==> src/rtl/wb_instr_loader.sv <==
// Wishbone responder for loading/reading the jacaranda-8 instruction memory and holding the core in reset.
// Optional checksum register is enabled by defining LOADER_CHECKSUM_EN.
module wb_instr_loader #(
    parameter logic [31:0] BASE_ADDR = 32'h3000_0000
) (
    input  logic        wb_clk_i,
    input  logic        wb_rst_n,
    input  logic        wbs_stb_i,
    input  logic        wbs_cyc_i,
    input  logic        wbs_we_i,
    input  logic [3:0]  wbs_sel_i,
    input  logic [31:0] wbs_adr_i,
    input  logic [31:0] wbs_dat_i,
    output logic        wbs_ack_o,
    output logic [31:0] wbs_dat_o,
    output logic        cpu_reset_o,
    output logic [7:0]  mem_addr_o,
    output logic [7:0]  mem_wdata_o,
    output logic        mem_we_o,
    input  logic [7:0]  mem_rdata_i
);

    localparam logic [7:0] OFF_CTRL   = 8'h00;
    localparam logic [7:0] OFF_STATUS = 8'h04;
    localparam logic [7:0] OFF_ADDR   = 8'h08;
    localparam logic [7:0] OFF_LOAD   = 8'h0C;
    localparam logic [7:0] OFF_CKSUM  = 8'h10;

    typedef enum logic [1:0] {S_IDLE, S_RD_WAIT, S_ACK} state_t;
    // Side effect deferred to the ACK cycle, so register changes land at the end of the ack.
    typedef enum logic [2:0] {OP_NONE, OP_CTRL, OP_ADDR, OP_LOAD_WR, OP_INC, OP_ERR} op_t;

    state_t      state_q;
    op_t         op_q;
    logic [7:0]  op_data_q;
    logic        hold_q;
    logic        err_q;
    logic        wrap_q;
    logic [7:0]  load_addr_q;
    logic        ack_q;
    logic [7:0]  dat_q;
    logic        we_q;
    logic [7:0]  wdata_q;
    logic [7:0]  cksum_val;
`ifdef LOADER_CHECKSUM_EN
    logic [7:0]  cksum_q;
    assign cksum_val = cksum_q;
`else
    assign cksum_val = 8'h00;
`endif

    logic       req_valid;
    logic [7:0] off;
    logic       is_load;
    logic [7:0] rd_val;
    logic       unused_ok;

    assign req_valid = wbs_stb_i & wbs_cyc_i & (wbs_adr_i[31:8] == BASE_ADDR[31:8]);
    assign off       = wbs_adr_i[7:0];
    assign is_load   = (off == OFF_LOAD);
    assign unused_ok = ^{wbs_dat_i[31:8], wbs_sel_i[3:1]};

    always_comb begin
        rd_val = 8'h00;
        case (off)
            OFF_CTRL:   rd_val = {7'b0, hold_q};
            OFF_STATUS: rd_val = {6'b0, wrap_q, err_q};
            OFF_ADDR:   rd_val = load_addr_q;
            OFF_CKSUM:  rd_val = cksum_val;
            default:    rd_val = 8'h00;
        endcase
    end

    always_ff @(posedge wb_clk_i or negedge wb_rst_n) begin
        if (!wb_rst_n) begin
            state_q     <= S_IDLE;
            op_q        <= OP_NONE;
            op_data_q   <= 8'h00;
            hold_q      <= 1'b1;
            err_q       <= 1'b0;
            wrap_q      <= 1'b0;
            load_addr_q <= 8'h00;
            ack_q       <= 1'b0;
            dat_q       <= 8'h00;
            we_q        <= 1'b0;
            wdata_q     <= 8'h00;
`ifdef LOADER_CHECKSUM_EN
            cksum_q     <= 8'h00;
`endif
        end else begin
            case (state_q)
                S_IDLE: begin
                    ack_q <= 1'b0;
                    we_q  <= 1'b0;
                    dat_q <= 8'h00;
                    op_q  <= OP_NONE;
                    if (req_valid) begin
                        if (is_load && hold_q && !wbs_we_i) begin
                            state_q <= S_RD_WAIT;
                        end else begin
                            state_q <= S_ACK;
                            ack_q   <= 1'b1;
                            if (!wbs_we_i) begin
                                dat_q <= rd_val;
                                if (is_load) op_q <= OP_ERR;
                            end else if (wbs_sel_i[0]) begin
                                op_data_q <= wbs_dat_i[7:0];
                                case (off)
                                    OFF_CTRL: op_q <= OP_CTRL;
                                    OFF_ADDR: op_q <= OP_ADDR;
                                    OFF_LOAD: begin
                                        if (hold_q) begin
                                            op_q    <= OP_LOAD_WR;
                                            we_q    <= 1'b1;
                                            wdata_q <= wbs_dat_i[7:0];
                                        end else begin
                                            op_q <= OP_ERR;
                                        end
                                    end
                                    default: op_q <= OP_NONE;
                                endcase
                            end
                        end
                    end
                end
                S_RD_WAIT: begin
                    state_q <= S_ACK;
                    ack_q   <= 1'b1;
                    dat_q   <= mem_rdata_i;
                    op_q    <= OP_INC;
                end
                S_ACK: begin
                    state_q <= S_IDLE;
                    ack_q   <= 1'b0;
                    we_q    <= 1'b0;
                    dat_q   <= 8'h00;
                    op_q    <= OP_NONE;
                    case (op_q)
                        OP_CTRL: begin
                            hold_q <= op_data_q[0];
                            if (op_data_q[1]) begin
                                wrap_q <= 1'b0;
`ifdef LOADER_CHECKSUM_EN
                                cksum_q <= 8'h00;
`endif
                            end
                        end
                        OP_ADDR: begin
                            load_addr_q <= op_data_q;
`ifdef LOADER_CHECKSUM_EN
                            cksum_q <= 8'h00;
`endif
                        end
                        OP_LOAD_WR: begin
                            load_addr_q <= load_addr_q + 8'd1;
                            if (load_addr_q == 8'hFF) wrap_q <= 1'b1;
`ifdef LOADER_CHECKSUM_EN
                            cksum_q <= cksum_q + wdata_q;
`endif
                        end
                        OP_INC: begin
                            load_addr_q <= load_addr_q + 8'd1;
                            if (load_addr_q == 8'hFF) wrap_q <= 1'b1;
                        end
                        OP_ERR:  err_q <= 1'b1;
                        default: op_q  <= OP_NONE;
                    endcase
                end
                default: state_q <= S_IDLE;
            endcase
        end
    end

    assign wbs_ack_o   = ack_q;
    assign wbs_dat_o   = {24'h0, dat_q};
    assign cpu_reset_o = hold_q;
    assign mem_addr_o  = load_addr_q;
    assign mem_wdata_o = wdata_q;
    assign mem_we_o    = we_q;

endmodule

==> config.mk <==
export PLATFORM = ihp-sg13g2
export DESIGN_NAME = wb_instr_loader
export DESIGN_NICKNAME = d
export VERILOG_FILES = /design/src/rtl/wb_instr_loader.sv
export SDC_FILE = /design/constraint.sdc
export NUM_CORES = 1
export LEC_CHECK = 0
export ABC_AREA = 1
export BUFFER_PORTS_ARGS = -buffer_cell sg13g2_buf_4
export CAP_MARGIN = 10
export CORE_ASPECT_RATIO = 1.1
export CORE_MARGIN = 18
export CORE_UTILIZATION = 48
export DETAILED_ROUTE_END_ITERATION = 6
export GPL_TIMING_DRIVEN = 0
export PLACE_DENSITY = 0.88
export SLEW_MARGIN = 20
export SYNTH_ARGS = -nofsm -noshare
export SYNTH_HDL_FRONTEND = slang
export SYNTH_SLANG_ARGS = --single-unit
==> constraint.sdc <==
create_clock -name wb_clk_i -period 1.3 [get_ports wb_clk_i]
set_clock_uncertainty 0.15 [all_clocks]
set_input_delay 0.065 -clock wb_clk_i [delete_from_list [all_inputs] [get_ports wb_clk_i]]
set_output_delay 0.065 -clock wb_clk_i [all_outputs]
set_load 0.02 [all_outputs]
==> ihp-sg13g2_excerpts/config.mk <==
# From ihp-sg13g2/config.mk (excerpt)
# A value set with ?= is a default, which the design's own settings replace.
export DONT_USE_CELLS += \
sg13g2_lgcp_1 \
sg13g2_sighold \
sg13g2_slgcp_1 \
sg13g2_dfrbp_2
export IO_PLACER_V ?= Metal2
export IO_PLACER_H ?= Metal3
export CORE_MARGIN ?= 17.5
export PLACE_DENSITY ?= 0.65
export MIN_ROUTING_LAYER    ?= Metal2
export MAX_ROUTING_LAYER    ?= Metal5
==> ihp-sg13g2_excerpts/tech.lef <==
# From ihp-sg13g2/lef/sg13g2_tech.lef (excerpt)
LAYER Metal2
  TYPE ROUTING ;
  DIRECTION VERTICAL ;
  PITCH 0.48 ;
  WIDTH 0.20 ;
END Metal2
LAYER Metal3
  TYPE ROUTING ;
  DIRECTION HORIZONTAL ;
  PITCH 0.42 ;
  WIDTH 0.20 ;
END Metal3
LAYER Metal4
  TYPE ROUTING ;
  DIRECTION VERTICAL ;
  PITCH 0.48 ;
  WIDTH 0.20 ;
END Metal4
LAYER Metal5
  TYPE ROUTING ;
  DIRECTION HORIZONTAL ;
  PITCH 0.42 ;
  WIDTH 0.20 ;
END Metal5
# From ihp-sg13g2/lef/sg13g2_stdcell.lef (excerpt)
SITE CoreSite
  CLASS CORE ;
  SIZE 0.48 BY 3.78 ;
END CoreSite
==> ihp-sg13g2_excerpts/setRC.tcl <==
# From ihp-sg13g2/setRC.tcl (excerpt)
# kohm/um and pF/um, for estimates until the routed wires are extracted.
set_layer_rc -layer Metal2 -resistance 2.53519E-03 -capacitance 1.69121E-04
set_layer_rc -layer Metal3 -resistance 1.54329E-03 -capacitance 1.82832E-04
set_layer_rc -layer Metal4 -resistance 6.31424E-04 -capacitance 1.66454E-04
set_layer_rc -layer Metal5 -resistance 6.84051E-04 -capacitance 8.57431E-05
set_wire_rc -signal -resistance 2.07259E-03 -capacitance 1.73072E-04
set_wire_rc -clock -resistance 2.48603E-03 -capacitance 1.44812E-04
==> ihp-sg13g2_excerpts/cells.lib <==
/* An excerpt, not the whole library; the values are those that the flow read. It holds, for a
   selection of cell families, the type with the most instances after synthesis (run 1). Some cells
   of the worst setup path after synthesis (run 1) are included. Some of that path's arcs have their
   delay table, with only the index points near the path's slews and loads. Further tables are
   examples, with their first few index points only. Other cells, attributes and tables are omitted.
   */
/* ihp-sg13g2/lib/sg13g2_stdcell_typ_1p20V_25C.lib */
library (sg13g2_stdcell_typ_1p20V_25C) {
  delay_model : table_lookup;
  capacitive_load_unit (1,pf);
  leakage_power_unit : "1pW";
  time_unit : "1ns";
  voltage_unit : "1V";
  input_threshold_pct_fall : 50;
  input_threshold_pct_rise : 50;
  nom_temperature : 25;
  nom_voltage : 1.2;
  output_threshold_pct_fall : 50;
  output_threshold_pct_rise : 50;
  slew_lower_threshold_pct_fall : 20;
  slew_lower_threshold_pct_rise : 20;
  slew_upper_threshold_pct_fall : 80;
  slew_upper_threshold_pct_rise : 80;
  operating_conditions (sg13g2_stdcell_typ_1p20V_25C) {
    process : 1;
    temperature : 25;
    voltage : 1.2;
  }
  power_lut_template (POWER_7x7ds1) {
    variable_1 : input_transition_time;
    variable_2 : total_output_net_capacitance;
  }
  lu_table_template (TIMING_DELAY_7x7ds1) {
    variable_1 : input_net_transition;
    variable_2 : total_output_net_capacitance;
  }
  cell (sg13g2_a21oi_1) {
    area : 9.072;
    pin (Y) {
      direction : "output";
      function : "!((A1*A2)+B1)";
      max_capacitance : 0.3;
      timing () {
        related_pin : "A1";
        timing_sense : negative_unate;
        timing_type : combinational;
        cell_rise (TIMING_DELAY_7x7ds1) {
          index_1 ("0.0186, 0.0966");
          index_2 ("0.001, 0.0234, 0.039");
          values ( \
            "0.0469102, 0.178703, 0.268736", \
            "0.0726478, 0.211162, 0.301619" \
          );
        }
      }
    }
    pin (A1) {
      direction : "input";
      capacitance : 0.00301392;
    }
    pin (A2) {
      direction : "input";
      capacitance : 0.00304949;
    }
    pin (B1) {
      direction : "input";
      capacitance : 0.00287829;
    }
  }
  cell (sg13g2_buf_2) {
    area : 9.072;
    pin (X) {
      direction : "output";
      function : "A";
      max_capacitance : 0.6;
      timing () {
        related_pin : "A";
        timing_sense : positive_unate;
        timing_type : combinational;
        cell_rise (TIMING_DELAY_7x7ds1) {
          index_1 ("0.0186, 0.0966, 0.174");
          index_2 ("0.001, 0.0468");
          values ( \
            "0.0560683, 0.126202", \
            "0.0935084, 0.164723", \
            "0.117733, 0.190429" \
          );
        }
      }
    }
    pin (A) {
      direction : "input";
      capacitance : 0.00261926;
    }
  }
  cell (sg13g2_dfrbpq_1) {
    area : 48.9888;
    pin (Q) {
      direction : "output";
      function : "IQ";
      max_capacitance : 0.3;
      timing () {
        related_pin : "CLK";
        timing_sense : non_unate;
        timing_type : rising_edge;
        cell_rise (TIMING_DELAY_7x7ds1) {
          index_1 ("0.0186, 0.0966");
          index_2 ("0.001, 0.0234");
          values ( \
            "0.156312, 0.221556", \
            "0.193883, 0.259702" \
          );
        }
      }
    }
    pin (CLK) {
      direction : "input";
      capacitance : 0.00276968;
    }
    pin (D) {
      direction : "input";
      capacitance : 0.00141962;
    }
    pin (RESET_B) {
      direction : "input";
      capacitance : 0.00508666;
    }
    ff (IQ,IQN) {
      clear : "RESET_B'";
      clocked_on : "CLK";
      next_state : "D";
    }
  }
  cell (sg13g2_inv_1) {
    area : 5.4432;
    cell_leakage_power : 63.0032;
    pin (Y) {
      direction : "output";
      function : "!(A)";
      max_capacitance : 0.3;
      timing () {
        related_pin : "A";
        timing_sense : negative_unate;
        timing_type : combinational;
        cell_fall (TIMING_DELAY_7x7ds1) {
          index_1 ("0.0186, 0.0966");
          index_2 ("0.001, 0.0234");
          values ( \
            "0.0198838, 0.0721482", \
            "0.0396842, 0.11785" \
          );
        }
      }
    }
    pin (A) {
      direction : "input";
      capacitance : 0.00286745;
    }
  }
  cell (sg13g2_nand2_1) {
    area : 7.2576;
    cell_leakage_power : 81.2456;
    pin (Y) {
      direction : "output";
      function : "!(A*B)";
      max_capacitance : 0.3;
      internal_power () {
        related_pin : "B";
        rise_power (POWER_7x7ds1) {
          index_1 ("0.0186, 0.0966, 0.174");
          index_2 ("0.001, 0.0234");
          values ( \
            "0.00191815, 0.00206323", \
            "0.00176814, 0.00192937", \
            "0.00188254, 0.00186873" \
          );
        }
      }
    }
    pin (A) {
      direction : "input";
      capacitance : 0.00288593;
    }
    pin (B) {
      direction : "input";
      capacitance : 0.00297812;
    }
  }
  cell (sg13g2_nand3_1) {
    area : 9.072;
    pin (Y) {
      direction : "output";
      function : "!(A*B*C)";
      max_capacitance : 0.3;
      timing () {
        related_pin : "A";
        timing_sense : negative_unate;
        timing_type : combinational;
        cell_fall (TIMING_DELAY_7x7ds1) {
          index_1 ("0.174, 0.3294");
          index_2 ("0.001, 0.0234");
          values ( \
            "0.0856332, 0.252329", \
            "0.108146, 0.311207" \
          );
        }
      }
    }
    pin (A) {
      direction : "input";
      capacitance : 0.00287977;
    }
    pin (B) {
      direction : "input";
      capacitance : 0.00300949;
    }
    pin (C) {
      direction : "input";
      capacitance : 0.00297917;
    }
  }
  cell (sg13g2_nor2_1) {
    area : 7.2576;
    cell_leakage_power : 82.9235;
    pin (Y) {
      direction : "output";
      function : "!(A+B)";
      max_capacitance : 0.3;
      timing () {
        related_pin : "A";
        timing_sense : negative_unate;
        timing_type : combinational;
        cell_fall (TIMING_DELAY_7x7ds1) {
          index_1 ("0.0186, 0.0966");
          index_2 ("0.001, 0.0234, 0.039");
          values ( \
            "0.025147, 0.0766595, 0.111257", \
            "0.0514367, 0.123247, 0.160424" \
          );
        }
      }
      internal_power () {
        related_pin : "B";
        rise_power (POWER_7x7ds1) {
          index_1 ("0.0186, 0.0966, 0.174");
          index_2 ("0.001, 0.0234, 0.039");
          values ( \
            "0.00214703, 0.00254861, 0.00255102", \
            "0.00206685, 0.00230515, 0.00233929", \
            "0.00221496, 0.00228389, 0.00230219" \
          );
        }
      }
    }
    pin (A) {
      direction : "input";
      capacitance : 0.00304068;
    }
    pin (B) {
      direction : "input";
      capacitance : 0.00291906;
    }
  }
}
Use of the excerpt's cells after synthesis (run 1) --
Instances and area:
- nand2_1 | count 73, area 529.8 µm²
- nor2_1 | count 61, area 442.7 µm²
- inv_1 | count 44, area 239.5 µm²
- dfrbpq_1 | count 42, area 2057.5 µm²
- nand3_1 | count 22, area 199.6 µm²
- a21oi_1 | count 13, area 117.9 µm²
- buf_2 | count 2, area 18.1 µm²
- types not in the excerpt (16) | count 92, area 845.2 µm²
- total | count 349, area 4450.5 µm²

Cell delays on the worst setup path before layout (run 1) --
Ideal clock, no wire load.
Start of the path: path type flip-flop to flip-flop, clock arrival at the launching flip-flop 0.0000 ns
Arcs:
- dfrbpq_1 | arc CLK->Q, edges rise->rise, input slew 0.0000 ns, load 0.0086 pF, arc delay 0.1694 ns, output arrival 0.1694 ns
- buf_2 | arc A->X, edges rise->rise, input slew 0.0462 ns, load 0.0338 pF, arc delay 0.1199 ns, output arrival 0.2892 ns
- nor2_1 | arc A->Y, edges rise->fall, input slew 0.0793 ns, load 0.0059 pF, arc delay 0.0603 ns, output arrival 0.3495 ns
- nor2_1 | arc A->Y, edges fall->rise, input slew 0.0405 ns, load 0.0060 pF, arc delay 0.0784 ns, output arrival 0.4279 ns
- inv_1 | arc A->Y, edges rise->fall, input slew 0.0734 ns, load 0.0058 pF, arc delay 0.0490 ns, output arrival 0.4769 ns
- nor3_2 | arc A->Y, edges fall->rise, input slew 0.0345 ns, load 0.0235 pF, arc delay 0.1758 ns, output arrival 0.6526 ns
- nand3_1 | arc A->Y, edges rise->fall, input slew 0.1852 ns, load 0.0030 pF, arc delay 0.1027 ns, output arrival 0.7553 ns
- a21oi_1 | arc A1->Y, edges fall->rise, input slew 0.0782 ns, load 0.0014 pF, arc delay 0.0691 ns, output arrival 0.8244 ns
End of the path: data arrival time 0.8244 ns, required time 1.0272 ns, slack 0.2028 ns

==> impl_metrics.env, run 1 <==
export IMPL_outcome="complete, no violations"
export IMPL_dp_slack_ps=-212
export IMPL_clock_latency_ps=230
export IMPL_avgSynthCellArea_um2=12.8
export IMPL_grt_pass1_vias=2592
export IMPL_drive_above_1_share=0.235
export IMPL_firstDrtPassIters=4
export IMPL_end_kind="flip-flop"
export IMPL_synth_top_area_frac=0.462
export IMPL_ant_nets=0
export IMPL_startpoint="state_q[1]$_DFFE_PN0P_"
export IMPL_maxCapViolCount=0
export IMPL_synth_area_mm2=0.00445
export IMPL_grt_antenna_before_repair=0
export IMPL_n_antenna_cell=0
export IMPL_start_util=0.497
export IMPL_area_delta_synth_final_pct=45.6
export IMPL_io_pins=132
export IMPL_drc_errors=0
export IMPL_clock_sinks=42
export IMPL_numCtsBuffers=9
export IMPL_reg2reg_slack_ps=40
export IMPL_cts_tree="done"
export IMPL_grt_ovfl_total=0
export IMPL_place_hpwl_um=8870
export IMPL_fin_nets=583
export IMPL_timing_rr_start="state_q[1]$_DFFE_PN0P_"
export IMPL_placement_io_buffers=80
export IMPL_design_area_mm2=0.00648
export IMPL_hold_path_class="primary input to asynchronous set/reset pin"
export IMPL_finalSetupTns_ps=0
export IMPL_dpl_cell_area_mm2=0.00588
export IMPL_die_area_mm2=0.0175
export IMPL_utilization=0.723
export IMPL_leakage_nw=202
export IMPL_dr_wl_metal4_um=544
export IMPL_ir_drop_uv=3710
export IMPL_track_usage=0.0864
export IMPL_drv_fanout=0
export IMPL_clk_path_buf_depth=2
export IMPL_cp_start_kind="flip-flop"
export IMPL_fmax_ghz=0.797
export IMPL_worstSetupPathType="flip-flop to flip-flop"
export IMPL_path_max_fanout=8
export IMPL_whs_ps=15.8
export IMPL_synth_flop_cell="dfrbpq_1"
export IMPL_yosysUniqueCellTypes=23
export IMPL_wl_metal3_um=3880
export IMPL_synthCells=349
export IMPL_ys_top_cells_by_area="dfrbpq_1 46%, nand2_1 12%, nor2_1 9.9%"
export IMPL_yosysMostFrequentCell="nand2_1"
export IMPL_worst_pin_slew_ps=253
export IMPL_vias=2603
export IMPL_slew_violations=0
export IMPL_grt_pass1_wl_um=16800
export IMPL_synth_largest_area_cell="dfrbpq_1"
export IMPL_dieHeight_um=137
export IMPL_num_rows=26
export IMPL_cts_max_level=3
export IMPL_path_clk_slew_ps=50
export IMPL_synth_commonest_cells="73 x nand2_1, 61 x nor2_1, 44 x inv_1"
export IMPL_arrival_ps=1210
export IMPL_period_share=0.965
export IMPL_hold_violations=0
export IMPL_die_width_um=128
export IMPL_fin_crit_ps=1260
export IMPL_routedWlPerCell_um=21.6
export IMPL_worst_slack_ps=44.9
export IMPL_grt_max_degree=9
export IMPL_dr_first_iter_drc_count=171
export IMPL_core_area_mm2=0.00896
export IMPL_metal2_length_um=6470
export IMPL_setup_viol=0
export IMPL_p_per_area_mw_per_mm2=388
export IMPL_fillers=431
export IMPL_synth_seq_cells=42
export IMPL_critPathRequiredTime_ps=1250
export IMPL_synth_seq_area_share=0.462
export IMPL_rsz0062_at_grt="true"
export IMPL_gp_congestion=0.494
export IMPL_yosys_warnings=1
export IMPL_cts_root_buf="buf_4"
export IMPL_drt_vias_per_instance=5.14
export IMPL_nWellTaps=0
export IMPL_slew_limit_headroom=0.899
export IMPL_wirelength_um=10900
[registers in the layout (all words and copies together), names as in the netlist]
register,cells
op_data_q,8
mem_we_o,1
err_q,1
state_q,2
mem_wdata_o,8
mem_addr_o,8
cpu_reset_o,1
wbs_ack_o,1
op_q,3
wrap_q,1
dat_q,8
[through the flow]
stage	total power, mW	cells
after floorplan	1.81	372
after global placement	1.92	452
after detailed placement	1.93	466
after CTS	2.52	499
after global routing	2.59	506
final	2.52	506
[final cells by class]
class                      instances  area [um2]  share of cell area
sequential                        42        2060               0.318
tie                               24         174              0.0269
inverter                          45         249              0.0384
clock buffer                       9         131              0.0202
clock inverter                     6        32.7             0.00504
multi-input combinational        232        1950               0.300
buffer                            29         238              0.0367
timing repair buffer             119        1650               0.254
[layout by cell type (no fill, tap or decap), drive strengths merged]
cell	synthesis	final
inv	45	51
nand2	73	73
nor2	66	66
a21o	1	1
dlygate4sd3	0	17
nand3	22	22
nand2b	3	3
a22oi	7	7
dfrbpq	42	42
a21oi	14	14
o21ai	25	25
nand4	4	4
and2	1	1
tielo	1	24
nor3	8	8
buf	29	140
nor2b	8	8
[metal layers]
metal	up-vias	track usage	part of all wire
Metal1	1405	-	-
Metal5	-	0	0.0017
Metal2	1124	0.240	0.59
Metal3	72	0.115	0.36
Metal4	2	0.00339	0.050
[cell families (layout without fill, tap and decap cells)]
kind of cell           Yosys count  in the layout  synth area share
and+or+nand+nor                185            185             0.330
buffers and inverters           74            208             0.105
AOI/OAI and AO/OA               47             47             0.101
DFF                             42             42             0.462
other                            1             24           0.00163
[worst paths after layout]
path / to / cells past startpoint
hold reg to reg: op_data_q[6]$_DFFE_PN0P_ / 2
hold / removal: dat_q[6]$_DFFE_PN0P_ / 2
max in group asynchronous: dat_q[2]$_DFFE_PN0P_ / 4
min in group wb_clk_i: op_q[2]$_DFFE_PN0P_ / 5
setup reg to reg: dat_q[4]$_DFFE_PN0P_ / 9
setup / recovery: dat_q[4]$_DFFE_PN0P_ / 9
[where the power goes]
part           switching [mW]  total (mW)  internal [mW]
registers        0.0000000237        1.72           1.72
clock network           0.300       0.568          0.268
logic                  0.0990       0.226          0.127
total                   0.399        2.52           2.12
[repair_timing]
| item | CTS | global route |
|---|---|---|
| resized for setup | 4 | 15 |
| setup endpoints to repair | 14 | 31 |
| endpoints found under the hold margin | 24 | 0 |
| setup buffers | 1 | 7 |
| pin swaps | 1 | 9 |
| hold buffers | 17 | 0 |
[critical path, cell delays in order, from the launching register on]
cell and delay [ps]:
dfrbpq_2 210, buf_8 80, buf_8 80, nor2_1 60, nor2_2 90, inv_1 50, nor3_2 120, buf_8 110
nand3_1 80, a21oi_1 100
(Power assumes the default switching activity.)
==> run 2: changes to the inputs <==
--- a/config.mk
+++ b/config.mk
@@ -8,9 +8,11 @@
 export ABC_AREA = 1
 export BUFFER_PORTS_ARGS = -buffer_cell sg13g2_buf_4
 export CAP_MARGIN = 10
+export CELL_PAD_IN_SITES_DETAIL_PLACEMENT = 1
+export CELL_PAD_IN_SITES_GLOBAL_PLACEMENT = 2
 export CORE_ASPECT_RATIO = 1.1
 export CORE_MARGIN = 18
-export CORE_UTILIZATION = 48
+export CORE_UTILIZATION = 27
 export DETAILED_ROUTE_END_ITERATION = 6
 export GPL_TIMING_DRIVEN = 0
 export PLACE_DENSITY = 0.88
==> run 2 against run 1 <==
Compared with the run above:
- clock power rose by 3%
- sequential power barely moved
- clock-buffer cell count did not move
- largest cell class unchanged
- critical path depth fell by 2
==> impl_metrics.env, run 2 (synthesis gave the netlist of run 1 again) <==
export IMPL_outcome="complete, no violations"
export IMPL_drive_above_1_share=0.243
export IMPL_fin_crit_ps=1200
export IMPL_final_common_cell="buf_4"
export IMPL_cts_root_buf="buf_4"
export IMPL_place_hpwl_um=9800
export IMPL_grt_max_degree=9
export IMPL_arrival_ps=1150
export IMPL_slew_limit_headroom=0.902
export IMPL_start_util=0.276
export IMPL_worst_pin_slew_ps=245
export IMPL_leakage_nw=587
export IMPL_clock_latency_ps=230
export IMPL_cp_start_kind="flip-flop"
export IMPL_worstSetupPathType="flip-flop to flip-flop"
export IMPL_path_max_fanout=8
export IMPL_hold_path_class="primary input to asynchronous set/reset pin"
export IMPL_grt_antenna_before_repair=0
export IMPL_grt_pass1_wl_um=18300
export IMPL_slew_violations=0
export IMPL_area_delta_synth_final_pct=47.4
export IMPL_fin_nets=588
export IMPL_vias=2532
export IMPL_utilization=0.407
export IMPL_path_clk_slew_ps=40
export IMPL_layout_common_cells="94 x buf_4, 72 x nand2_1, 57 x nor2_1"
export IMPL_crit_slowest_cell="dfrbpq_2"
export IMPL_grt_ovfl_total=0
export IMPL_firstDrtPassIters=4
export IMPL_finalSetupTns_ps=0
export IMPL_period_share=0.922
export IMPL_io_pins=132
export IMPL_setup_viol=0
export IMPL_cts_tree="done"
export IMPL_worst_slack_ps=101
export IMPL_placement_io_buffers=80
export IMPL_timing_critical_path_buf_inv=4
export IMPL_fmax_ghz=0.834
export IMPL_routedWlPerCell_um=23.2
export IMPL_numCtsBuffers=9
export IMPL_die_area_mm2=0.0270
export IMPL_dieHeight_um=171
export IMPL_clock_sinks=42
export IMPL_drv_fanout=0
export IMPL_nWellTaps=0
export IMPL_die_width_um=158
export IMPL_drc_errors=0
export IMPL_n_antenna_cell=0
export IMPL_wl_metal3_um=4790
export IMPL_ant_nets=0
export IMPL_cp_top_family="buffers and inverters"
export IMPL_metal2_length_um=6980
export IMPL_track_usage=0.0602
export IMPL_core_area_mm2=0.0161
export IMPL_p_per_area_mw_per_mm2=386
export IMPL_path_cells="nor2_2 > nand3_1 > buf_2 > buf_2 > buf_4 > buf_4 > o21ai_1"
export IMPL_clk_path_buf_depth=2
export IMPL_end_kind="flip-flop"
export IMPL_ir_drop_uv=4370
export IMPL_power_mw=2.53
export IMPL_dp_slack_ps=-261
export IMPL_wirelength_um=11900
export IMPL_num_rows=35
export IMPL_cts_max_level=3
export IMPL_whs_ps=29.8
export IMPL_hold_violations=0
export IMPL_dr_first_iter_drc_count=80
export IMPL_maxCapViolCount=0
export IMPL_critPathRequiredTime_ps=1250
export IMPL_max_stage_delay_ps=210
export IMPL_fillers=1208
export IMPL_drt_vias_per_instance=4.95
export IMPL_dr_wl_metal4_um=109
export IMPL_gp_congestion=0.510
export IMPL_grt_pass1_vias=2733
==> run 2: worst reg2reg max path, stage by stage, from the launching register on <==
cell and delay [ps]:
dfrbpq_2 210, nor2_2 100, nand3_1 100, buf_2 100, buf_2 110, buf_4 100
buf_4 90, o21ai_1 100
==> run 2: final timing paths <==
check                                         start                        to  slack (ps)  cells past startpoint
setup / recovery             state_q[1]$_DFFE_PN0P_  op_data_q[2]$_DFFE_PN0P_         100                      7
hold / removal                             wb_rst_n      dat_q[6]$_DFFE_PN0P_          30                      2
setup reg to reg             state_q[1]$_DFFE_PN0P_  op_data_q[2]$_DFFE_PN0P_         100                      7
hold reg to reg            op_data_q[3]$_DFFE_PN0P_  op_data_q[3]$_DFFE_PN0P_         150                      2
max in group asynchronous                  wb_rst_n  op_data_q[2]$_DFFE_PN0P_         490                      4
min in group wb_clk_i                  wbs_adr_i[2]       op_q[0]$_DFFE_PN0P_          40                      6
==> run 2: timing repair <==
action,in CTS,in global routing
setup endpoints to repair,21,31
setup buffers,3,9
hold buffers,19,0
hold endpoints to repair,26,0
pin swaps,1,10
resized for setup,10,13
==> run 2: metrics by stage <==
stage,area [um2],std cells
after floorplan,4620,372
after global placement,5780,452
after detailed placement,5870,465
after CTS,6410,502
after global routing,6560,511
final,6560,511
==> run 2: final cells by class <==
class	count	area [um2]	share of cell area
flip-flops and latches	42	2060	0.315
clock buffers	9	131	0.0199
inverters	45	250	0.0382
multi-input cells	232	1950	0.297
tie cells	24	174	0.0266
plain buffers	29	238	0.0362
clock inverters	6	32.7	0.00498
repair buffers	124	1720	0.262
==> run 2: power by group <==
group	internal, mW	total, mW	switching (mW)
combinational	0.128	0.226	0.0977
sequential	1.72	1.72	0.0000000245
clock	0.268	0.584	0.315
==> run 2: metal layers <==
layer / GRT usage / up-vias / part of all wire
Metal4: 0 / 0 / 0.0092
Metal3: 0.0886 / 14 / 0.40
Metal1: - / 1412 / -
Metal5: 0 / - / 0
Metal2: 0.163 / 1106 / 0.59
==> run 3: changes to the inputs <==
--- a/config.mk
+++ b/config.mk
@@ -15,7 +15,7 @@
 export CORE_UTILIZATION = 27
 export DETAILED_ROUTE_END_ITERATION = 6
 export GPL_TIMING_DRIVEN = 0
-export PLACE_DENSITY = 0.88
+export PLACE_DENSITY = 0.93
 export SLEW_MARGIN = 20
 export SYNTH_ARGS = -nofsm -noshare
 export SYNTH_HDL_FRONTEND = slang
==> run 3 against run 2 <==
Compared with the run above:
- core utilization decreased by 0.079 points
- critical path depth unchanged
- die area unchanged
- clock power about the same
- via count increased by 1.3%
- sequential cell count unchanged
- global-route usage increased by 0.12 points
- largest cell class unchanged
- highest routed layer unchanged
==> impl_metrics.env, run 3 (synthesis gave the netlist of run 1 again) <==
export IMPL_layout_common_cells="92 x buf_4, 72 x nand2_1, 57 x nor2_1"
export IMPL_hold_violations=0
export IMPL_hold_path_class="primary input to flip-flop"
export IMPL_dr_first_iter_drc_count=116
export IMPL_grt_pass1_wl_um=18600
export IMPL_design_area_mm2=0.00655
export IMPL_die_area_mm2=0.0270
export IMPL_gp_congestion=0.523
export IMPL_numCtsBuffers=9
export IMPL_routedWlPerCell_um=23.9
export IMPL_p_sw_frac=0.165
export IMPL_p_switching_mw=0.418
export IMPL_crit_slowest_cell="dfrbpq_1"
export IMPL_fin_nets=589
export IMPL_cp_common_cell="nor2_1"
export IMPL_maxCapViolCount=0
export IMPL_arrival_ps=1170
export IMPL_period_share=0.930
export IMPL_slew_limit_headroom=0.899
export IMPL_grt_pass1_vias=2800
export IMPL_metal2_length_um=7040
export IMPL_grt_ovfl_total=0
export IMPL_cts_tree="done"
export IMPL_dr_wl_metal4_um=156
export IMPL_whs_ps=34.8
export IMPL_power_mw=2.54
export IMPL_num_rows=35
export IMPL_firstDrtPassIters=4
export IMPL_seqPwrFrac=0.679
export IMPL_ir_drop_uv=10200
export IMPL_setup_viol=0
export IMPL_place_hpwl_um=9870
export IMPL_path_cells="nand3_1 > buf_1 > nor2_1 > nand2_1 > nor2_1 > a22oi_1 > o21ai_1"
export IMPL_worst_pin_slew_ps=254
export IMPL_dpl_cell_area_mm2=0.00588
export IMPL_place_inst=466
export IMPL_pwr_share_comb=0.090
export IMPL_intPower_mw=2.12
export IMPL_ant_nets=0
export IMPL_fmax_ghz=0.827
export IMPL_track_usage=0.0614
export IMPL_io_pins=132
export IMPL_path_clk_slew_ps=50
export IMPL_drv_fanout=0
export IMPL_p_per_area_mw_per_mm2=388
export IMPL_cts_max_level=3
export IMPL_nWellTaps=0
export IMPL_drt_vias_per_instance=5.01
export IMPL_drc_errors=0
export IMPL_critPathRequiredTime_ps=1260
export IMPL_start_util=0.276
export IMPL_worstSetupPathType="flip-flop to flip-flop"
export IMPL_max_stage_delay_ps=240
export IMPL_fillers=1217
export IMPL_clk_path_buf_depth=2
export IMPL_cp_start_kind="flip-flop"
export IMPL_end_kind="flip-flop"
export IMPL_placement_io_buffers=80
export IMPL_cts_root_buf="buf_4"
export IMPL_leakage_nw=586
export IMPL_clock_sinks=42
export IMPL_wl_metal3_um=5060
export IMPL_vias=2566
export IMPL_final_cells=512
export IMPL_n_antenna_cell=0
export IMPL_slew_violations=0
export IMPL_wirelength_um=12300
export IMPL_p_clk_frac=0.231
export IMPL_dieHeight_um=171
export IMPL_finalSetupTns_ps=0
export IMPL_core_area_mm2=0.0161
export IMPL_path_max_fanout=5
export IMPL_grt_max_degree=9
export IMPL_clock_latency_ps=240
export IMPL_final_common_cell="buf_4"
export IMPL_grt_antenna_before_repair=0
export IMPL_area_delta_synth_final_pct=47.1
export IMPL_outcome="complete, no violations"
export IMPL_drive_above_1_share=0.238
export IMPL_die_width_um=158
export IMPL_fin_crit_ps=1210
-- run 3: cell types whose count changed in the layout (fill, tap and decap cells not counted), sizes merged --
cell	delta
buf	+1
-- run 3: timing repair --
| item | in CTS | in global routing |
|---|---|---|
| hold buffers | 19 | 0 |
| resized for setup | 7 | 14 |
| pin swaps | 2 | 3 |
| hold endpoints to repair | 26 | 0 |
| endpoints found under the setup margin | 22 | 32 |
| setup buffers | 2 | 10 |
-- run 3: power by group through the flow --
stage                     Combinational (mW)  Clock [mW]  Sequential, mW
final                                  0.229       0.586            1.72
after global routing                   0.249       0.652            1.72
after CTS                              0.225       0.593            1.72
after detailed placement               0.191           0            1.75
after global placement                 0.178           0            1.75
after floorplan                       0.0638           0            1.75
-- run 3: cell type report --
class / instances / area [um2] / share of cell area
inverters: 45 / 250 / 0.0382
clock buffers: 9 / 131 / 0.0200
flip-flops and latches: 42 / 2060 / 0.315
plain buffers: 29 / 238 / 0.0363
repair buffers: 125 / 1710 / 0.262
tie cells: 24 / 174 / 0.0266
multi-input cells: 232 / 1940 / 0.297
clock inverters: 6 / 32.7 / 0.00499
-- run 3: per-layer routing --
layer | share of wire | track usage | vias up
Metal1 | - | - | 1415
Metal2 | 0.57 | 0.162 | 1132
Metal3 | 0.41 | 0.0937 | 19
Metal4 | 0.013 | 0 | 0
Metal5 | 0 | 0 | -
-- run 3: through the flow --
step | util | worst slack [ps]
after floorplan | - | 203
after global placement | 0.358 | -121
after detailed placement | 0.365 | -204
after CTS | 0.397 | 0.283
after global routing | 0.406 | -12.6
final | 0.406 | 91.5
-- run 3: path summary, 6_finish.rpt --
path	from	endpoint	slack [ps]	depth (start not counted)
max	mem_addr_o[0]$_DFFE_PN0P_	mem_addr_o[5]$_DFFE_PN0P_	90	7
min	wbs_adr_i[2]	op_q[0]$_DFFE_PN0P_	30	6
max reg2reg	mem_addr_o[0]$_DFFE_PN0P_	mem_addr_o[5]$_DFFE_PN0P_	90	7
min reg2reg	op_data_q[5]$_DFFE_PN0P_	op_data_q[5]$_DFFE_PN0P_	150	2
max in group asynchronous	wb_rst_n	dat_q[0]$_DFFE_PN0P_	620	3
min in group asynchronous	wb_rst_n	dat_q[7]$_DFFE_PN0P_	60	2
-- run 3: worst max-delay path, delay by kind of cell (launching register included) --
kind	cells	cell delay, ps
DFF	1	240
and+or+nand+nor	4	410
buffers and inverters	1	110
AOI/OAI and AO/OA	2	170
